The PDK used here is IHP SG13G2 with a modified .lib file: the timing, capacitance and power values were changed, while the .lef, .gds and wire RC files are unchanged. All results below are for the modified .lib, and differ from what the original PDK gives.

`src/rtl/core_mgmt_axi_master.sv`:
```
// core_mgmt_axi_master: per-core AXI-lite master.
// It turns one single-beat CPU register request (valid/ready, we, addr, wdata,
// wstrb) into one AXI-lite write or read. Only one transaction is in flight at
// a time. The result is returned as a one-cycle resp_valid pulse with rdata/err.
//
// Optional build macro CORE_MGMT_TIMEOUT_EN adds a watchdog. The watchdog
// abandons a transaction after TIMEOUT_CYCLES busy cycles and reports resp_err.
// Without the macro, the block waits indefinitely for the slave.
//
// Handshake semantics (all channels): a transfer happens on the rising clk edge
// where valid && ready are both high. A valid, once raised, stays high and keeps
// its payload stable until that edge, and it drops in the following cycle.
// Every AXI output is a flop, so no AXI input reaches an AXI output
// combinationally.
module core_mgmt_axi_master #(
    parameter int ADDR_W         = 32,
    parameter int DATA_W         = 32,
    parameter int TIMEOUT_CYCLES = 256
) (
    input  logic                clk,
    input  logic                rst,
    // core request / response
    input  logic                req_valid,
    output logic                req_ready,
    input  logic                req_we,
    input  logic [ADDR_W-1:0]   req_addr,
    input  logic [DATA_W-1:0]   req_wdata,
    input  logic [DATA_W/8-1:0] req_wstrb,
    output logic                resp_valid,
    output logic [DATA_W-1:0]   resp_rdata,
    output logic                resp_err,
    // AXI-lite write address / data / response
    output logic                awvalid,
    input  logic                awready,
    output logic [ADDR_W-1:0]   awaddr,
    output logic                wvalid,
    input  logic                wready,
    output logic [DATA_W-1:0]   wdata,
    output logic [DATA_W/8-1:0] wstrb,
    input  logic                bvalid,
    output logic                bready,
    input  logic [1:0]          bresp,
    // AXI-lite read address / data
    output logic                arvalid,
    input  logic                arready,
    output logic [ADDR_W-1:0]   araddr,
    input  logic                rvalid,
    output logic                rready,
    input  logic [DATA_W-1:0]   rdata,
    input  logic [1:0]          rresp,
    // debug: current FSM state
    output logic [2:0]          dbg_state_o
);

    typedef enum logic [2:0] {
        S_IDLE    = 3'd0,
        S_WR      = 3'd1,
        S_WR_RESP = 3'd2,
        S_RD_ADDR = 3'd3,
        S_RD_DATA = 3'd4,
        S_RESP    = 3'd5
    } state_t;

    state_t              state_q;
    logic                awvalid_q, wvalid_q, bready_q, arvalid_q, rready_q;
    logic                aw_done_q, w_done_q;
    logic                aw_done_d, w_done_d;
    logic [ADDR_W-1:0]   addr_q;
    logic [DATA_W-1:0]   wdata_q;
    logic [DATA_W/8-1:0] wstrb_q;
    logic [DATA_W-1:0]   rdata_q;
    logic                resp_valid_q, resp_err_q;

    logic aw_hs, w_hs, b_hs, ar_hs, r_hs;
    logic tmo_hit;

    // Only the error bit of each response code matters here.
    logic unused_resp_lsb;
    assign unused_resp_lsb = bresp[0] ^ rresp[0];

    assign aw_hs = awvalid_q && awready;
    assign w_hs  = wvalid_q  && wready;
    assign b_hs  = bready_q  && bvalid;
    assign ar_hs = arvalid_q && arready;
    assign r_hs  = rready_q  && rvalid;

    // A channel counts as done once it has handshaked, either earlier or in
    // this cycle.
    assign aw_done_d = aw_done_q || aw_hs;
    assign w_done_d  = w_done_q  || w_hs;

    assign req_ready   = (state_q == S_IDLE) && !rst;
    assign resp_valid  = resp_valid_q;
    assign resp_rdata  = rdata_q;
    assign resp_err    = resp_err_q;
    assign awvalid     = awvalid_q;
    assign awaddr      = addr_q;
    assign wvalid      = wvalid_q;
    assign wdata       = wdata_q;
    assign wstrb       = wstrb_q;
    assign bready      = bready_q;
    assign arvalid     = arvalid_q;
    assign araddr      = addr_q;
    assign rready      = rready_q;
    assign dbg_state_o = state_q;

`ifdef CORE_MGMT_TIMEOUT_EN
    localparam int CNT_W = $clog2(TIMEOUT_CYCLES + 1);

    logic [CNT_W-1:0] tmo_cnt_q;
    logic             busy;
    logic             finishing;

    assign busy      = state_q inside {S_WR, S_WR_RESP, S_RD_ADDR, S_RD_DATA};
    // A final handshake in the last allowed cycle still completes normally.
    assign finishing = (state_q == S_WR_RESP && b_hs) || (state_q == S_RD_DATA && r_hs);
    assign tmo_hit   = busy && !finishing && (tmo_cnt_q == CNT_W'(TIMEOUT_CYCLES - 1));

    // Watchdog: count busy cycles; idle and response cycles clear it.
    always_ff @(posedge clk) begin
        if (rst || !busy) begin
            tmo_cnt_q <= '0;
        end else begin
            tmo_cnt_q <= tmo_cnt_q + CNT_W'(1);
        end
    end
`else
    logic [31:0] unused_timeout_cycles;
    assign unused_timeout_cycles = TIMEOUT_CYCLES;
    assign tmo_hit = 1'b0;
`endif

    // Transaction FSM with registered AXI and response outputs.
    always_ff @(posedge clk) begin
        if (rst) begin
            state_q      <= S_IDLE;
            awvalid_q    <= 1'b0;
            wvalid_q     <= 1'b0;
            bready_q     <= 1'b0;
            arvalid_q    <= 1'b0;
            rready_q     <= 1'b0;
            aw_done_q    <= 1'b0;
            w_done_q     <= 1'b0;
            addr_q       <= '0;
            wdata_q      <= '0;
            wstrb_q      <= '0;
            rdata_q      <= '0;
            resp_valid_q <= 1'b0;
            resp_err_q   <= 1'b0;
        end else begin
            resp_valid_q <= 1'b0;
            case (state_q)
                S_IDLE: begin
                    if (req_valid) begin
                        addr_q  <= req_addr;
                        wdata_q <= req_wdata;
                        wstrb_q <= req_wstrb;
                        if (req_we) begin
                            awvalid_q <= 1'b1;
                            wvalid_q  <= 1'b1;
                            aw_done_q <= 1'b0;
                            w_done_q  <= 1'b0;
                            state_q   <= S_WR;
                        end else begin
                            arvalid_q <= 1'b1;
                            state_q   <= S_RD_ADDR;
                        end
                    end
                end
                S_WR: begin
                    if (aw_hs) awvalid_q <= 1'b0;
                    if (w_hs)  wvalid_q  <= 1'b0;
                    aw_done_q <= aw_done_d;
                    w_done_q  <= w_done_d;
                    if (aw_done_d && w_done_d) begin
                        bready_q <= 1'b1;
                        state_q  <= S_WR_RESP;
                    end
                end
                S_WR_RESP: begin
                    if (b_hs) begin
                        bready_q     <= 1'b0;
                        resp_err_q   <= bresp[1];
                        rdata_q      <= '0;
                        resp_valid_q <= 1'b1;
                        state_q      <= S_RESP;
                    end
                end
                S_RD_ADDR: begin
                    if (ar_hs) begin
                        arvalid_q <= 1'b0;
                        rready_q  <= 1'b1;
                        state_q   <= S_RD_DATA;
                    end
                end
                S_RD_DATA: begin
                    if (r_hs) begin
                        rready_q     <= 1'b0;
                        rdata_q      <= rdata;
                        resp_err_q   <= rresp[1];
                        resp_valid_q <= 1'b1;
                        state_q      <= S_RESP;
                    end
                end
                S_RESP: begin
                    state_q <= S_IDLE;
                end
                default: begin
                    state_q <= S_IDLE;
                end
            endcase

            // Watchdog expiry overrides whatever the busy state was doing.
            if (tmo_hit) begin
                awvalid_q    <= 1'b0;
                wvalid_q     <= 1'b0;
                bready_q     <= 1'b0;
                arvalid_q    <= 1'b0;
                rready_q     <= 1'b0;
                aw_done_q    <= 1'b0;
                w_done_q     <= 1'b0;
                rdata_q      <= '0;
                resp_err_q   <= 1'b1;
                resp_valid_q <= 1'b1;
                state_q      <= S_RESP;
            end
        end
    end

endmodule

```
`config.mk`:
```
export PLATFORM = ihp-sg13g2
export DESIGN_NAME = core_mgmt_axi_master
export DESIGN_NICKNAME = d
export VERILOG_FILES = /design/src/rtl/core_mgmt_axi_master.sv
export SDC_FILE = /design/constraint.sdc
export NUM_CORES = 1
export LEC_CHECK = 0
export ABC_AREA = 1
export BUFFER_PORTS_ARGS = -buffer_cell sg13g2_buf_1
export CELL_PAD_IN_SITES_DETAIL_PLACEMENT = 0
export CELL_PAD_IN_SITES_GLOBAL_PLACEMENT = 1
export CORE_MARGIN = 22
export CORE_UTILIZATION = 36
export CTS_BUF_LIST = sg13g2_buf_16
export DETAILED_ROUTE_END_ITERATION = 16
export GPL_ROUTABILITY_DRIVEN = 0
export HOLD_SLACK_MARGIN = 0.15
export LIB_FILES = /design/modified/sg13g2_stdcell_typ_1p20V_25C.lib
export PLACE_DENSITY = 0.85
export SYNTH_ARGS = -nofsm -noshare
export SYNTH_HDL_FRONTEND = slang
export SYNTH_SLANG_ARGS = --single-unit
```
`constraint.sdc`:
```
create_clock -name clk -period 0.95 [get_ports clk]
set_input_delay 0.0475 -clock clk [delete_from_list [all_inputs] [get_ports clk]]
set_output_delay 0.0475 -clock clk [all_outputs]
set_load 0.03 [all_outputs]
```
`ihp-sg13g2_excerpts/config.mk`:
```
# Excerpt of ihp-sg13g2/config.mk
# A value set with ?= is a default, which the design's own settings replace.
export DONT_USE_CELLS += \
sg13g2_lgcp_1 \
sg13g2_sighold \
sg13g2_slgcp_1 \
sg13g2_dfrbp_2
export CORE_MARGIN ?= 17.5
export PLACE_DENSITY ?= 0.65
export MIN_ROUTING_LAYER    ?= Metal2
export MAX_ROUTING_LAYER    ?= Metal5
```
`ihp-sg13g2_excerpts/tech.lef`:
```
# Excerpt of ihp-sg13g2/lef/sg13g2_tech.lef
LAYER Metal2
  TYPE ROUTING ;
  DIRECTION VERTICAL ;
  PITCH 0.48 ;
  WIDTH 0.20 ;
END Metal2
LAYER Metal3
  TYPE ROUTING ;
  DIRECTION HORIZONTAL ;
  PITCH 0.42 ;
  WIDTH 0.20 ;
END Metal3
LAYER Metal4
  TYPE ROUTING ;
  DIRECTION VERTICAL ;
  PITCH 0.48 ;
  WIDTH 0.20 ;
END Metal4
LAYER Metal5
  TYPE ROUTING ;
  DIRECTION HORIZONTAL ;
  PITCH 0.42 ;
  WIDTH 0.20 ;
END Metal5
# Excerpt of ihp-sg13g2/lef/sg13g2_stdcell.lef
SITE CoreSite
  CLASS CORE ;
  SIZE 0.48 BY 3.78 ;
END CoreSite
```
`ihp-sg13g2_excerpts/setRC.tcl`:
```
# Excerpt of ihp-sg13g2/setRC.tcl
# Resistance in kohm and capacitance in pF, per um of wire. Final timing uses extracted values instead.
set_layer_rc -layer Metal2 -resistance 2.53519E-03 -capacitance 1.69121E-04
set_layer_rc -layer Metal3 -resistance 1.54329E-03 -capacitance 1.82832E-04
set_layer_rc -layer Metal4 -resistance 6.31424E-04 -capacitance 1.66454E-04
set_layer_rc -layer Metal5 -resistance 6.84051E-04 -capacitance 8.57431E-05
set_wire_rc -signal -resistance 2.07259E-03 -capacitance 1.73072E-04
set_wire_rc -clock -resistance 2.48603E-03 -capacitance 1.44812E-04
```
`ihp-sg13g2_excerpts/modified/cells.lib`:
```
/* Modified .lib (not the original IHP SG13G2 values) */
/* An excerpt, not the whole library; the values are the modified ones that the flow read. It holds,
   for a selection of cell families, the type with the most instances after synthesis of the first
   run. Some cells of the worst setup path after synthesis of the first run are included. Delay
   tables are given for some arcs of that path, cut to the rows and columns near its slews and
   loads. The other tables are samples, cut to their first index points. Other cells, attributes and
   tables are omitted. */
/* /design/modified/sg13g2_stdcell_typ_1p20V_25C.lib (modified) */
library (sg13g2_stdcell_typ_1p20V_25C) {
  delay_model : table_lookup;
  capacitive_load_unit (1,pf);
  leakage_power_unit : "1pW";
  time_unit : "1ns";
  voltage_unit : "1V";
  input_threshold_pct_fall : 50;
  input_threshold_pct_rise : 50;
  nom_voltage : 1.2;
  output_threshold_pct_fall : 50;
  output_threshold_pct_rise : 50;
  slew_lower_threshold_pct_fall : 20;
  slew_lower_threshold_pct_rise : 20;
  slew_upper_threshold_pct_fall : 80;
  slew_upper_threshold_pct_rise : 80;
  power_lut_template (POWER_7x7ds1) {
    variable_1 : input_transition_time;
    variable_2 : total_output_net_capacitance;
  }
  lu_table_template (TIMING_DELAY_7x7ds1) {
    variable_1 : input_net_transition;
    variable_2 : total_output_net_capacitance;
  }
  power_lut_template (passive_POWER_7x1ds1) {
    variable_1 : input_transition_time;
  }
  cell (sg13g2_a21oi_1) {
    area : 9.072;
    cell_leakage_power : 73.2653;
    pin (Y) {
      direction : "output";
      function : "!((A1*A2)+B1)";
      max_capacitance : 0.3;
      timing () {
        related_pin : "A2";
        timing_sense : negative_unate;
        timing_type : combinational;
        cell_fall (TIMING_DELAY_7x7ds1) {
          index_1 ("0.0186, 0.0966");
          index_2 ("0.001, 0.0234, 0.039");
          values ( \
            "0.0345439, 0.109212, 0.15978", \
            "0.0572949, 0.138711, 0.189698" \
          );
        }
      }
      internal_power () {
        related_pin : "B1";
        rise_power (POWER_7x7ds1) {
          index_1 ("0.0186, 0.0966, 0.174");
          index_2 ("0.001, 0.0234");
          values ( \
            "0.00286621, 0.00343808", \
            "0.00279024, 0.00312001", \
            "0.00298706, 0.00302218" \
          );
        }
      }
    }
    pin (A1) {
      direction : "input";
      capacitance : 0.0029235;
    }
    pin (A2) {
      direction : "input";
      capacitance : 0.00295801;
    }
    pin (B1) {
      direction : "input";
      capacitance : 0.00279194;
    }
  }
  cell (sg13g2_buf_1) {
    area : 7.2576;
    cell_leakage_power : 57.3648;
    pin (X) {
      direction : "output";
      function : "A";
      max_capacitance : 0.3;
    }
    pin (A) {
      direction : "input";
      capacitance : 0.00239919;
    }
  }
  cell (sg13g2_buf_4) {
    area : 14.5152;
    pin (X) {
      direction : "output";
      function : "A";
      max_capacitance : 1.2;
      timing () {
        related_pin : "A";
        timing_sense : positive_unate;
        timing_type : combinational;
        cell_fall (TIMING_DELAY_7x7ds1) {
          index_1 ("0.0186, 0.0966");
          index_2 ("0.001, 0.0936");
          values ( \
            "0.0680646, 0.138044", \
            "0.108831, 0.17991" \
          );
        }
      }
    }
    pin (A) {
      direction : "input";
      capacitance : 0.00392428;
    }
  }
  cell (sg13g2_dfrbpq_1) {
    area : 48.9888;
    cell_leakage_power : 250.153;
    pin (Q) {
      direction : "output";
      function : "IQ";
      max_capacitance : 0.3;
      timing () {
        related_pin : "CLK";
        timing_sense : non_unate;
        timing_type : rising_edge;
        cell_rise (TIMING_DELAY_7x7ds1) {
          index_1 ("0.0186, 0.0966");
          index_2 ("0.039, 0.0648, 0.108");
          values ( \
            "0.188059, 0.239087, 0.323962", \
            "0.215225, 0.265999, 0.35093" \
          );
        }
      }
    }
    pin (CLK) {
      direction : "input";
      capacitance : 0.00252041;
      internal_power () {
        rise_power (passive_POWER_7x1ds1) {
          index_1 ("0.0186, 0.0966");
          values ( \
            "0.0135876, 0.0131124" \
          );
        }
      }
    }
    pin (D) {
      direction : "input";
      capacitance : 0.00129185;
    }
    pin (RESET_B) {
      direction : "input";
      capacitance : 0.00462886;
    }
    ff (IQ,IQN) {
      clear : "RESET_B'";
      clocked_on : "CLK";
      next_state : "D";
    }
  }
  cell (sg13g2_inv_1) {
    area : 5.4432;
    cell_leakage_power : 52.2927;
    pin (Y) {
      direction : "output";
      function : "!(A)";
      max_capacitance : 0.3;
    }
    pin (A) {
      direction : "input";
      capacitance : 0.00321154;
    }
  }
  cell (sg13g2_inv_4) {
    area : 10.8864;
    pin (Y) {
      direction : "output";
      function : "!(A)";
      max_capacitance : 1.2;
      timing () {
        related_pin : "A";
        timing_sense : negative_unate;
        timing_type : combinational;
        cell_fall (TIMING_DELAY_7x7ds1) {
          index_1 ("0.0186, 0.0966");
          index_2 ("0.001, 0.0936");
          values ( \
            "0.0159393, 0.070672", \
            "0.0313407, 0.115323" \
          );
        }
      }
    }
    pin (A) {
      direction : "input";
      capacitance : 0.0125676;
    }
  }
  cell (sg13g2_nand2_1) {
    area : 7.2576;
    cell_leakage_power : 35.7481;
    pin (Y) {
      direction : "output";
      function : "!(A*B)";
      max_capacitance : 0.3;
    }
    pin (A) {
      direction : "input";
      capacitance : 0.00279935;
    }
    pin (B) {
      direction : "input";
      capacitance : 0.00288878;
    }
  }
  cell (sg13g2_nand2b_2) {
    area : 14.5152;
    pin (Y) {
      direction : "output";
      function : "!(!A_N*B)";
      max_capacitance : 0.6;
      timing () {
        related_pin : "B";
        timing_sense : negative_unate;
        timing_type : combinational;
        cell_fall (TIMING_DELAY_7x7ds1) {
          index_1 ("0.0966, 0.174");
          index_2 ("0.001, 0.0468");
          values ( \
            "0.0407807, 0.143116", \
            "0.0506045, 0.173254" \
          );
        }
      }
    }
    pin (A_N) {
      direction : "input";
      capacitance : 0.00213369;
    }
    pin (B) {
      direction : "input";
      capacitance : 0.00544719;
    }
  }
  cell (sg13g2_nor2_1) {
    area : 7.2576;
    cell_leakage_power : 42.291;
    pin (Y) {
      direction : "output";
      function : "!(A+B)";
      max_capacitance : 0.3;
    }
    pin (A) {
      direction : "input";
      capacitance : 0.00316231;
    }
    pin (B) {
      direction : "input";
      capacitance : 0.00303582;
    }
  }
  cell (sg13g2_nor3_2) {
    area : 16.3296;
    pin (Y) {
      direction : "output";
      function : "!(A+B+C)";
      max_capacitance : 0.6;
      timing () {
        related_pin : "C";
        timing_sense : negative_unate;
        timing_type : combinational;
        cell_rise (TIMING_DELAY_7x7ds1) {
          index_1 ("0.0186, 0.0966");
          index_2 ("0.001, 0.0468");
          values ( \
            "0.0370383, 0.202821", \
            "0.0556219, 0.226271" \
          );
        }
      }
    }
    pin (A) {
      direction : "input";
      capacitance : 0.00599008;
    }
    pin (B) {
      direction : "input";
      capacitance : 0.00598187;
    }
    pin (C) {
      direction : "input";
      capacitance : 0.00579472;
    }
  }
  cell (sg13g2_o21ai_1) {
    area : 9.072;
    cell_leakage_power : 65.8528;
    pin (Y) {
      direction : "output";
      function : "!((A1+A2)*B1)";
      max_capacitance : 0.3;
      timing () {
        related_pin : "A1";
        timing_sense : negative_unate;
        timing_type : combinational;
        cell_rise (TIMING_DELAY_7x7ds1) {
          index_1 ("0.0186, 0.0966, 0.174");
          index_2 ("0.001, 0.0234, 0.039");
          values ( \
            "0.0721888, 0.241517, 0.357463", \
            "0.102976, 0.276515, 0.392766", \
            "0.122995, 0.306466, 0.423143" \
          );
        }
      }
      internal_power () {
        related_pin : "B1";
        rise_power (POWER_7x7ds1) {
          index_1 ("0.0186, 0.0966");
          index_2 ("0.001, 0.0234, 0.039");
          values ( \
            "0.0019678, 0.00256453, 0.00255567", \
            "0.00178959, 0.00229028, 0.00233556" \
          );
        }
      }
    }
    pin (A1) {
      direction : "input";
      capacitance : 0.00411329;
    }
    pin (A2) {
      direction : "input";
      capacitance : 0.00407553;
    }
    pin (B1) {
      direction : "input";
      capacitance : 0.00391575;
    }
  }
  cell (sg13g2_or2_1) {
    area : 9.072;
    cell_leakage_power : 50.5538;
    pin (X) {
      direction : "output";
      function : "(A+B)";
      max_capacitance : 0.3;
      timing () {
        related_pin : "A";
        timing_sense : positive_unate;
        timing_type : combinational;
        cell_rise (TIMING_DELAY_7x7ds1) {
          index_1 ("0.0186, 0.0966");
          index_2 ("0.001, 0.0234, 0.039");
          values ( \
            "0.037202, 0.0807451, 0.109411", \
            "0.0617301, 0.105618, 0.134319" \
          );
        }
      }
    }
    pin (A) {
      direction : "input";
      capacitance : 0.00264156;
    }
    pin (B) {
      direction : "input";
      capacitance : 0.00245792;
    }
  }
  cell (sg13g2_tiehi) {
    area : 7.2576;
    cell_leakage_power : 45.2916;
    pin (L_HI) {
      direction : "output";
      function : "1";
    }
  }
}
```
The following results are with the modified .lib, not the original.
After elaboration in Yosys (flattened, before gate mapping)
Cells that the tools add are included.
{ "totals": {"regBits": 112, "in_bits": 113, "output_inout_bits": 143, "word_cells": 88} }
{ "op_classes": {"eq_ne": 13, "n_mux": 36, "n_reduce_logical": 25} }
{ "op_table": {"columns": ["cell", "n"], "rows": [
  ["2-to-1 mux 32 bit", 2],
  ["case mux 32 bit (2 select lines)", 1],
  ["inequality test 2 bit, second input constant", 9],
  ["case mux 1 bit (2 select lines)", 9],
  ["2-to-1 mux 1 bit", 17],
  ["2-to-1 mux 3 bit", 5],
  ["case mux 3 bit (5 select lines)", 1],
  ["AND reduction 3 bit", 4],
  ["AND reduction 4 bit", 3],
  ["nonzero test 2 bit", 5],
  ["logical AND 1 bit", 7],
  ["equality test 3 x 2 -> 1 bit, second input constant", 2],
  ["AND reduction 5 bit", 1],
  ["equality test 3 x 1 -> 1 bit, second input constant", 1],
  ["equality test 3 bit, second input constant", 1],
  ["logical NOT 3 bit", 1],
  ["logical OR 1 bit", 2],
  ["2-to-1 mux 2 bit", 1],
  ["AND reduction 2 bit", 1],
  ["logical NOT 1 bit", 1]
]} }

Logic depth before layout (Yosys ltp)
Gate-level depths: netlist of the first run.
{ "depth": {"word_depth": 5, "ltp_mapped": 8, "depth_no_buf": 8} }

Worst setup path before layout of the first run
OpenSTA, ideal clock, no wires.
{ "synth_timing": {"kind": "reg2reg", "from": "reg state_q[2] (netlist: dbg_state_o[2])", "to": "reg rdata_q[22] (netlist: resp_rdata[22])", "setup_time_ns": 0.087, "t_arrival_ns": 0.785, "t_required_ns": 0.863, "path_slack_ns": 0.077, "path_stages_with_launch": 9, "path_buffers": 1, "synth_period_minus_slack_ns": 0.873, "path_cell_list": "dfrbpq_1 inv_1 nor3_2 nand2b_2 nand2_2 inv_4 buf_4 nand2_1 a21oi_1"} }
{ "synth_between": {"elab_chain_cells": 3, "word_cells_on_any_way": 7, "classes_between": "4 x eq/ne; 1 x mux; 2 x reduce/logical"} }
{ "synth_lines": {"columns": ["element", "line", "rtl"], "rows": [
  ["from (decl)", "64", "state_t state_q;"],
  ["from (signal assigned)", "136", "state_q <= S_IDLE;"],
  ["from (signal assigned)", "163", "state_q <= S_WR;"],
  ["from (signal assigned)", "166", "state_q <= S_RD_ADDR;"],
  ["equality test 3 bit / equality test 3 x 2 -> 1 bit (equally long branches)", "152", "case (state_q)"],
  ["inequality test 2 bit (no line) / nonzero test 2 bit (equally long branches)", null, null],
  ["AND reduction 3 bit (no line)", null, null],
  ["to (signal assigned)", "199", "rdata_q <= rdata;"],
  ["to (decl)", "71", "logic [DATA_W-1:0] rdata_q;"]
]} }
Several ways; a longest one is shown, not always the timed one.
A chain may end at the register's enable or synchronous reset.

Worst setup path in the final report of the first run
{ "layout_timing": {"from": "in rvalid", "to": "reg rdata_q[7] (netlist: resp_rdata[7])"} }
{ "layout_between": {"elab_chain_cells": 3} }
{ "layout_lines": {"columns": ["element", "line", "rtl"], "rows": [
  ["from (decl)", "47", "input logic rvalid,"],
  ["logical AND 1 bit", "85", "assign r_hs = rready_q && rvalid;"],
  ["inequality test 2 bit (no line)", null, null],
  ["AND reduction 3 bit (no line)", null, null]
]} }
Every way passes these cells.

The excerpt's cells in the synthesized netlist of the first run
{ "synth_cell_usage": {"columns": ["cell", "n", "total_area_um2"], "rows": [
  ["a21oi_1", 113, 1025.1],
  ["dfrbpq_1", 112, 5486.7],
  ["inv_1", 78, 424.6],
  ["o21ai_1", 68, 616.9],
  ["nand2_1", 56, 406.4],
  ["buf_1", 49, 355.6],
  ["nor2_1", 11, 79.8],
  ["buf_4", 4, 58.1],
  ["nor3_2", 1, 16.3],
  ["nand2b_2", 1, 14.5],
  ["inv_4", 1, 10.9],
  ["or2_1", 1, 9.1],
  ["tiehi", 1, 7.3],
  ["types not in the excerpt (11)", 70, 698.5],
  ["all cells", 566, 9209.9]
]} }

Slew, load and delay along the worst setup path after synthesis of the first run
OpenSTA, ideal clock, no wires.
{ "synth_path_start": {"kind": "reg2reg", "launch_clk_at_ns": 0.0000} }
{ "synth_path_arcs": {"columns": ["cell", "pins", "edges", "input_transition_ns", "fanout", "load_cap_pF", "arc_delay_ns"], "rows": [
  ["dfrbpq_1", "CLK to Q", "rise to rise", 0.0000, 6, 0.0484, 0.2001],
  ["inv_1", "A to Y", "rise to fall", 0.1442, 1, 0.0056, 0.0640],
  ["nor3_2", "C to Y", "fall to rise", 0.0451, 9, 0.0282, 0.1429],
  ["nand2b_2", "B to Y", "rise to fall", 0.1705, 2, 0.0083, 0.0694],
  ["nand2_2", "B to Y", "fall to rise", 0.0522, 6, 0.0461, 0.0906],
  ["inv_4", "A to Y", "rise to fall", 0.0919, 8, 0.0254, 0.0521],
  ["buf_4", "A to X", "fall to fall", 0.0368, 10, 0.0278, 0.0979],
  ["nand2_1", "A to Y", "fall to rise", 0.0397, 1, 0.0030, 0.0291],
  ["a21oi_1", "A2 to Y", "rise to fall", 0.0313, 1, 0.0013, 0.0393]
]} }
{ "synth_capture": {"t_arrival_ns": 0.7855, "t_required_ns": 0.8626, "path_slack_ns": 0.0771} }

The following results are with the modified .lib, not the original.
==> results of run 1 <==
-- final timing paths --
path	from	endpoint	cells after the start
min reg2reg	wdata[2]	wdata[2]	2
min	bvalid	bready	7
max reg2reg	dbg_state_o[2]	araddr[28]	7
max	rvalid	resp_rdata[7]	9
-- routing by layer --
layer   share of wire, %  wire, um  global-route usage [%]  vias up
Metal5                 0         0                       0        -
Metal2                52     13200                    19.7     2297
Metal4               1.8       453                       0        0
Metal1                 -         -                       -     2787
Metal3                46     11900                    13.4       60
-- cells in the mapped netlist --
cell type,count
sg13g2_a21oi_1,113
sg13g2_buf_8,4
sg13g2_nor2b_1,4
sg13g2_tiehi,1
sg13g2_inv_2,2
sg13g2_o21ai_1,68
sg13g2_nand2b_1,2
sg13g2_nor3_1,2
sg13g2_buf_2,11
sg13g2_nor2_1,11
sg13g2_nand2_1,56
sg13g2_nor2_2,1
sg13g2_nor3_2,1
sg13g2_nand2b_2,1
sg13g2_dfrbpq_1,112
sg13g2_buf_4,4
sg13g2_inv_1,78
sg13g2_nand3_1,41
sg13g2_nand2_2,1
sg13g2_or2_1,1
sg13g2_nand3b_1,1
sg13g2_buf_1,49
sg13g2_nor4_1,1
sg13g2_inv_4,1
-- metrics by stage --
stage	cells	hold slack, ps	utilization (%)	power, W
after floorplan	677	132	-	0.0127
after global placement	935	199	47.2	0.0141
after detailed placement	936	201	47.2	0.0141
final	1063	179	57.9	0.0177
after CTS	1061	152	57.3	0.0177
after global routing	1063	187	57.9	0.0184
-- cell type report --
type                    count  area, um^2  share of cell area (%)
clock buffers              17         771                    5.25
inverters                  81         452                    3.08
multi-input cells         304        2670                    18.2
flip-flops and latches    112        5490                    37.4
tie cells                 112         813                    5.54
repair buffers            437        4490                    30.6
-- registers in the layout (all words and copies together) (netlist names) --
register	count
resp_rdata	32
dbg_state_o	3
wdata	32
aw_done_q	1
arvalid	1
w_done_q	1
bready	1
wstrb	4
resp_valid	1
resp_err	1
araddr	32
awvalid	1
wvalid	1
rready	1
-- kinds of logic (layout without fill, tap and decap cells) --
family,Yosys count,after routing,synth area share (%)
buffers and inverters,149,535,11.5
other,1,112,0.0788
AOI/OAI and AO/OA,181,181,17.8
and+or+nand+nor,123,123,11.0
DFF,112,112,59.6
-- critical path: cells and delay by family --
| family | cells | cell delay, ps |
|---|---|---|
| buffers and inverters | 4 | 670 |
| AND/OR/NAND/NOR | 4 | 290 |
| AO/OA/AOI/OAI | 1 | 60 |
-- power by group through the flow --
stage	clock, W	combinational, W	sequential, W
6_report	0.00327	0.00455	0.00988
5_1_grt	0.00351	0.00497	0.00996
4_1_cts	0.00336	0.00445	0.00988
3_5_place_dp	0	0.00420	0.00995
3_3_place_gp	0	0.00418	0.00992
2_1_floorplan	0	0.00199	0.0107
-- timing repair --
item / 4_1_cts / 5_1_grt
endpoints found under the setup margin: 1 / 58
hold buffers: 108 / 0
cloned: 0 / 0
gates resized for setup: 2 / 24
pin swaps: 0 / 7
setup buffers: 0 / 2
hold endpoints to repair: 109 / 0
==> run metrics, run 1 <==
nature of the critical path endpoint flip-flop; maximum vdd ir drop 8790 uV; average via count per standard cell slightly below 5; Post-Synthesis Mean Instance Area around 16 um^2; final net count roughly 1,200; CP dominant cell by count sg13g2_nand2_1; worst min-delay path class input port to flip-flop; drt total wl 25,500 um; number of buffers on the longest clock path 2; WP data required between 1000 and 1500 ps; total of flip-flops plus latches after synthesis around 110; part of the total power dissipated in the clock network 18.5%; Residual DRC 0; length of the first detailed-routing pass in iterations 4; TNS Setup 0 ps; insertion delay to the later sink of the worst-skew pair ~240 ps; maximum frequency from static timing analysis around 1100 MHz; Reg2Reg Setup Slack around 70 ps; Synth area leaders sg13g2_dfrbpq_1 (60%), sg13g2_a21oi_1 (11%), sg13g2_o21ai_1 (6.7%); initial core utilization a little over a third; Post-DP HPWL approximately 19,000 um; run status complete, but fails checks; buffer type at the clock tree root sg13g2_buf_16; crit-path max FO 8; number of buffers added by the clock tree synthesis step 17; reported net switching power 0.00475 W; cell area after layout about 0.015 mm^2; number of max-fanout violations in the final report 1; cell type with the highest aggregate area in the netlist sg13g2_dfrbpq_1; area of the die just over 0.04 mm^2; share of Yosys cell area claimed by the top area cell type 59.6%; power share of the sequential group a little under three fifths; vias in the first global route 5,349; total of endpoints with negative setup slack in the final report 0; GRT Util Overall 8.12%; Static Leakage between 500 and 600 nW; final worst clock skew ~3.8 ps; distinct cell type count of the synthesized netlist 24; nature of the critical path startpoint input port; Syn Inst Count 566; Critical Setup Path Class input port to flip-flop; WL per Instance about 24 um; ratio of final minimum period to clock period a little over nine tenths; Max-Cap Viols 0; relative contribution of combinational cells to total power around 26%; netlist area before placement around 0.0092 mm^2; most common cell after layout, fill and taps aside sg13g2_buf_1; number of antenna violations at the first check in global routing 0; power density relative to cell area between 1000 and 1500 mW/mm^2; # diodes 0; final max-slew violation count 0; fraction of layout instances using a drive strength above 1 6.68%; row count 42; antenna violation net count after detailed routing 0; proportion of total power due to net switching between 20% and 30%; die boundary width between 200 and 250 um; register clock-pin slew on the reported worst setup and hold paths 30 ps; port buffer count 253; design internal power 0.0130 W; top library cells by usage in the layout, fill and taps aside sg13g2_buf_1 (286), sg13g2_a21oi_1 (113), sg13g2_tiehi (112); Synth-to-Final Area Change 59.4%; slowest stage cell on the critical path sg13g2_dlygate4sd3_1; pin count of the biggest net entering global routing 17; gr ovfl total 0; DP Area ~0.012 mm^2; count of yosys warnings during synthesis 1; die outline height 204 um; Post-Place Worst Slack around 14 ps; tap cells 0; cell chain of the critical path buf_1, dlygate4sd3_1, nand2_1, nand2b_2, nand2_2, inv_4, buf_8, nand2_1, a21oi_1; slew at the pin closest to its max-slew limit around 230 ps; data arrival time at the worst-slack endpoint ~1100 ps; violated checks max-fanout violations; routed vias roughly 5,100; hold violation total from the final report 0; number of top-level pins approximately 260; fraction of the yosys area taken by sequential cells 59.6%; total of fill cells in the finished design between 1,000 and 1,500; slack of the critical path approximately 31 ps; maximum single-stage delay on the critical path about 400 ps; unrepaired setup endpoints after global routing yes; TritonCTS sink count about 110; first-pass GRT wire length between 30,000 and 40,000 um; Core Area roughly 0.025 mm^2; first-iteration detailed-routing DRC count 175; clock tree from TritonCTS done; worst-case headroom to the max-slew limit between 90% and 100%; Max H-tree Level 4; clock period minus worst slack between 900 and 1000 ps
Power figures use the tool's default switching activity.
==> inputs of run 2 (changes only) <==
Settings changed: BUFFER_PORTS_ARGS -buffer_cell sg13g2_buf_1 to unset, CELL_PAD_IN_SITES_DETAIL_PLACEMENT 0 to 2, CELL_PAD_IN_SITES_GLOBAL_PLACEMENT 1 to 2, CORE_UTILIZATION 36 to 37, DONT_BUFFER_PORTS set to 1.
The following results are with the modified .lib, not the original.
==> run 2 against run 1 <==
The run ends with negative hold slack, max-fanout violations, negative setup slack unresolved. Critical path type is now flip-flop to flip-flop. Global-route usage increased by 1.1 points. Combinational power decreased by 31%. Utilization decreased by 6.0 points. Sequential power increased by 13%. Setup slack got worse by 58 ps. Highest routed layer is now Metal5.
==> run metrics, run 2 (same netlist as run 1, synthesis figures left out) <==
Residual DRC 0 (unchanged); DR WL Metal4 824 um (was 453 um); register clock-pin slew on the reported worst setup and hold paths 30 ps (about the same); DP Area 0.0101 mm^2 (was 0.0120 mm^2); drt total wl 28,500 um (was 25,500 um); insertion delay to the later sink of the worst-skew pair 240 ps (about the same); Post-CTS Hold Buffers 75 (was 108); unrepaired setup endpoints after global routing yes (unchanged); total of fill cells in the finished design 1,478 (was 1,347); top library cells by usage in the layout, fill and taps aside sg13g2_tiehi (112), sg13g2_dfrbpq_1 (110), sg13g2_a21oi_1 (105) (was sg13g2_buf_1 (286), sg13g2_a21oi_1 (113), sg13g2_tiehi (112)); final worst clock skew 2.89 ps (was 3.82 ps); run status complete, but fails checks (unchanged); nature of the critical path endpoint flip-flop (unchanged); Critical Setup Path Class flip-flop to flip-flop (was input port to flip-flop); first-pass GRT wire length 41,300 um (was 37,900 um); number of max-fanout violations in the final report 1 (unchanged); clock period minus worst slack 976 ps (was 919 ps); nature of the critical path startpoint flip-flop (was input port); worst hold path stage count 1 (was 7); Static Leakage 591 nW (was 555 nW); Max H-tree Level 4 (unchanged); most common cell after layout, fill and taps aside sg13g2_tiehi (was sg13g2_buf_1); gr ovfl total 0 (unchanged); tap cells 0 (unchanged); maximum frequency from static timing analysis 1020 MHz (was 1090 MHz); vias in the first global route 4,874 (was 5,349); worst min-delay path class input port to flip-flop (unchanged); slew at the pin closest to its max-slew limit 233 ps (was 234 ps); row count 41 (was 42); antenna violation net count after detailed routing 0 (unchanged); violated checks negative hold slack, max-fanout violations, negative setup slack (was max-fanout violations); Post-DP HPWL 19,700 um (was 19,300 um); number of buffers added by the clock tree synthesis step 17 (unchanged); Reg2Reg Depth 7 (unchanged); data arrival time at the worst-slack endpoint 1130 ps (was 1070 ps); Max-Cap Viols 0 (unchanged); post-route worst hold slack -156 ps (was 179 ps); initial core utilization 37.7% (was 36.3%); power density relative to cell area 1390 mW/mm^2 (was 1210 mW/mm^2); GRT Util Overall 9.20% (was 8.12%); Core Area 0.0244 mm^2 (was 0.0254 mm^2); Synth-to-Final Area Change 37.5% (was 59.4%); Reg2Reg Setup Slack -30 ps (was 70 ps); area of the die 0.0407 mm^2 (was 0.0416 mm^2); first-iteration detailed-routing DRC count 231 (was 175); final net count 901 (was 1,178); port buffer count 0 (was 253); length of the first detailed-routing pass in iterations 4 (unchanged); number of antenna violations at the first check in global routing 0 (unchanged); crit-path max FO 7 (was 8); # diodes 0 (unchanged); buffer type at the clock tree root sg13g2_buf_16 (unchanged); WL per Instance 36.3 um (was 24.0 um); total of endpoints with negative setup slack in the final report 11 (was 0); die boundary width 202 um (was 204 um); final max-slew violation count 0 (unchanged); fraction of layout instances using a drive strength above 1 11.8% (was 6.68%); Tot Pwr 0.0177 W (about the same); cell area after layout 0.0127 mm^2 (was 0.0147 mm^2); number of buffers on the longest clock path 2 (unchanged); die outline height 202 um (was 204 um); routed vias 4,535 (was 5,144); worst-case headroom to the max-slew limit 90.7% (about the same); Detail Route Metal3 WL 11,500 um (was 11,900 um); maximum vdd ir drop 11,100 uV (was 8790 uV); pin count of the biggest net entering global routing 44 (was 17); number of top-level pins 256 (unchanged); average via count per standard cell 5.77 (was 4.84); Metal2 wire length 16,200 um (was 13,200 um); slack of the critical path -26.5 ps (was 31.4 ps); ratio of final minimum period to clock period 103% (was 96.7%); TritonCTS sink count 112 (unchanged); clock tree from TritonCTS done (unchanged); WP data required 1100 ps (was 1110 ps); hold violation total from the final report 41 (was 0)
## run 2: path summary, 6_finish.rpt
kind | startpoint | to
max | dbg_state_o[2] | wdata[19]
min | rst | resp_rdata[7]
max reg2reg | dbg_state_o[2] | wdata[19]
min reg2reg | aw_done_q | aw_done_q
## run 2: critical path, stage by stage (launching register included)
cell and delay, ps:
sg13g2_dfrbpq_2 150, sg13g2_nor2_2 70, sg13g2_nand3_1 130, sg13g2_buf_8 140
sg13g2_buf_16 90, sg13g2_buf_2 110, sg13g2_o21ai_1 110, sg13g2_a21oi_1 70
## run 2: area by class of cell
type	count	area, um^2	share of cell area, %
clock buffer	17	771	6.09
multi-input combinational	304	2710	21.4
timing repair buffer	160	2430	19.2
inverter	81	450	3.55
sequential	112	5490	43.4
tie	112	813	6.42
## run 2: metrics by stage
step / hold slack [ps] / util [%] / instances / setup WS [ps] / TNS [ps]
global placement: 102 / 41.6 / 685 / 42.4 / 0
CTS: -173 / 50.0 / 780 / -1.76 / -1.76
global route: -175 / 51.9 / 786 / -100 / -3400
floorplan: 132 / - / 677 / 77.1 / 0
finish: -156 / 51.9 / 786 / -26.5 / -121
detailed placement: 103 / 41.6 / 685 / -41.3 / -209
## run 2: repair_timing
action | in CTS | in global routing
hold endpoints to repair | 112 | 46
setup buffers | 3 | 7
endpoints found under the setup margin | 31 | 96
pin swaps | 3 | 19
resized for setup | 10 | 59
## run 2: power breakdown
part,switching (W),internal [W]
sequential,0.00174,0.00948
clock,0.00128,0.00199
combinational,0.00181,0.00135
total,0.00484,0.0128
## run 2: per-layer routing
metal | vias up | global-route usage [%] | share of wire [%]
Metal5 | - | 0 | 0.095
Metal1 | 2241 | - | -
Metal2 | 2192 | 24.6 | 57
Metal4 | 4 | 0.312 | 2.9
Metal3 | 98 | 13.2 | 40
==> inputs of run 3 (changes only) <==
Settings changed: MAX_ROUTING_LAYER set to Metal4.
The following results are with the modified .lib, not the original.
==> run 3 against run 2 <==
The flow still finishes with violations (negative hold slack, max-fanout violations, negative setup slack). Routed wire length is 0.39% higher. Clock power hardly changed. First-iteration DRC count is 3.5% higher. Critical path depth unchanged. Non-clock buffer count is the same. Design area about the same. Global-route usage increased by 3.5 points. Sequential share of layout area is essentially flat. Flip-flop and latch count did not move.
==> run metrics, run 3 (same netlist as run 1, synthesis figures left out) <==
run status complete, but fails checks (unchanged); violated checks negative hold slack, max-fanout violations, negative setup slack (unchanged); Max-Cap Viols 0 (unchanged); number of buffers on the longest clock path 2 (unchanged); proportion of total power due to net switching 27.5% (was 27.4%); multi-input combinational cell area 0.00271 mm^2 (unchanged); antenna violation net count after detailed routing 0 (unchanged); TritonCTS sink count 112 (unchanged); initial core utilization 37.7% (unchanged); Reg2Reg Setup Slack -8 ps (was -30 ps); vias in the first global route 4,883 (was 4,874); worst min-delay path class input port to flip-flop (unchanged); first-iteration detailed-routing DRC count 239 (was 231); clock tree from TritonCTS done (unchanged); tap cells 0 (unchanged); length of the first detailed-routing pass in iterations 6 (was 4); maximum frequency from static timing analysis 1040 MHz (was 1020 MHz); register area 0.00549 mm^2 (unchanged); total of endpoints with negative setup slack in the final report 2 (was 11); Synth-to-Final Area Change 37.4% (was 37.5%); final net count 901 (unchanged); die outline height 202 um (unchanged); row count 41 (unchanged); total of fill cells in the finished design 1,481 (was 1,478); die boundary width 202 um (unchanged); unrepaired setup endpoints after global routing yes (unchanged); maximum vdd ir drop 13,200 uV (was 11,100 uV); number of buffers added by the clock tree synthesis step 17 (unchanged); slew at the pin closest to its max-slew limit 231 ps (was 233 ps); GRT Util Overall 12.8% (was 9.20%); Reg2Reg Depth 7 (unchanged); number of antenna violations at the first check in global routing 0 (unchanged); relative contribution of combinational cells to total power 17.9% (about the same); drt total wl 28,700 um (was 28,500 um); power density relative to cell area 1400 mW/mm^2 (was 1390 mW/mm^2); final worst clock skew 2.86 ps (was 2.89 ps); buffer type at the clock tree root sg13g2_buf_16 (unchanged); first-pass GRT wire length 41,600 um (was 41,300 um); nature of the critical path startpoint flip-flop (unchanged); Setup crit end wdata[26] (was wdata[19]); pin count of the biggest net entering global routing 44 (unchanged); Post-CTS Hold Buffers 75 (unchanged); worst-case headroom to the max-slew limit 90.8% (was 90.7%); Static Leakage 591 nW (about the same); insertion delay to the later sink of the worst-skew pair 240 ps (about the same); most common cell after layout, fill and taps aside sg13g2_tiehi (unchanged); gr ovfl total 0 (unchanged); port buffer count 0 (unchanged); number of top-level pins 256 (unchanged); Residual DRC 0 (unchanged); slack of the critical path -8.23 ps (was -26.5 ps); # diodes 0 (unchanged); Max H-tree Level 4 (unchanged); number of max-fanout violations in the final report 1 (unchanged); ratio of final minimum period to clock period 101% (was 103%); WL per Instance 36.5 um (was 36.3 um); Critical Setup Path Class flip-flop to flip-flop (unchanged); part of the total power dissipated in the clock network 18.5% (about the same); fraction of layout instances using a drive strength above 1 11.8% (unchanged); nature of the critical path endpoint flip-flop (unchanged); clock period minus worst slack 958 ps (was 976 ps); Post-Place Worst Slack -41.3 ps (unchanged); power share of the sequential group 63.6% (about the same); Reg2Reg Capture Point wdata[26] (was wdata[19]); hold violation total from the final report 41 (unchanged); crit-path max FO 8 (was 7); reported net switching power 0.00485 W (was 0.00484 W); area of the die 0.0407 mm^2 (unchanged); post-route worst hold slack -155 ps (was -156 ps); register clock-pin slew on the reported worst setup and hold paths 30 ps (about the same); Post-DP HPWL 19,700 um (unchanged); worst setup path startpoint dbg_state_o[1] (was dbg_state_o[2]); data arrival time at the worst-slack endpoint 1110 ps (was 1130 ps); WP data required 1100 ps (about the same); Core Area 0.0244 mm^2 (unchanged); start of the worst register-to-register path dbg_state_o[1] (was dbg_state_o[2]); top library cells by usage in the layout, fill and taps aside sg13g2_tiehi (112), sg13g2_dfrbpq_1 (110), sg13g2_a21oi_1 (105) (unchanged); design internal power 0.0128 W (about the same); routed vias 4,576 (was 4,535); average via count per standard cell 5.82 (was 5.77); final max-slew violation count 0 (unchanged)
==> run 3: cell count changes in the layout (fill, tap and decap cells not counted) <==
cell / delta
sg13g2_buf_2: +1
sg13g2_buf_4: -1
==> run 3: repair_timing <==
item                                    in CTS  in global routing
hold endpoints to repair                   112                 46
setup buffers                                3                  7
pin swaps                                    3                 20
resized for setup                           10                 62
endpoints found under the setup margin      31                 96
==> run 3: cell type report <==
cell class | count | area share, %
Multi-Input combinational cell | 304 | 21.4
Sequential cell | 112 | 43.4
Clock buffer | 17 | 6.09
Timing Repair Buffer | 160 | 19.1
Inverter | 81 | 3.56
Tie cell | 112 | 6.42
==> run 3: how the worst min path moves through the flow <==
stage	from	to	slack, ps	depth (start not counted)
after floorplan	rdata[0]	resp_rdata[0]	130	2
after global placement	rst	resp_rdata[0]	100	1
after detailed placement	rst	resp_rdata[31]	100	1
after CTS	rst	resp_rdata[2]	-170	1
after global routing	rst	resp_rdata[13]	-180	1
final	rst	resp_rdata[31]	-160	1
==> run 3: critical path, cell delays in order, from the launching register on <==
cell,delay [ps]
sg13g2_dfrbpq_2,140
sg13g2_nor2_2,70
sg13g2_nand3_1,120
sg13g2_buf_8,140
sg13g2_buf_16,100
sg13g2_buf_4,110
sg13g2_o21ai_1,100
sg13g2_a21oi_1,70
==> run 3: routing by layer <==
metal | wire length (um) | global-route usage [%] | up-vias
Metal1 | - | - | 2245
Metal2 | 16200 | 24.5 | 2214
Metal3 | 11600 | 13.3 | 117
Metal4 | 853 | 0.322 | 0
Metal5 | 0 | - | -
==> run 3: metrics by stage <==
step | instances | utilization, % | power, W | instance area, um^2 | TNS [ps]
after CTS | 780 | 50.0 | 0.0172 | 12200 | -1.76
after floorplan | 677 | - | 0.0127 | 10000 | 0
after global routing | 786 | 51.9 | 0.0183 | 12700 | -3470
after global placement | 685 | 41.6 | 0.0134 | 10100 | 0
final | 786 | 51.9 | 0.0177 | 12700 | -12.3
after detailed placement | 685 | 41.6 | 0.0136 | 10100 | -209
==> run 3: power groups by stage <==
stage	Combinational (W)	Clock [W]	Sequential, W
6_report	0.00316	0.00328	0.0112
5_1_grt	0.00348	0.00351	0.0113
4_1_cts	0.00259	0.00338	0.0112
3_5_place_dp	0.00236	0	0.0113
3_3_place_gp	0.00218	0	0.0113
2_1_floorplan	0.00199	0	0.0107
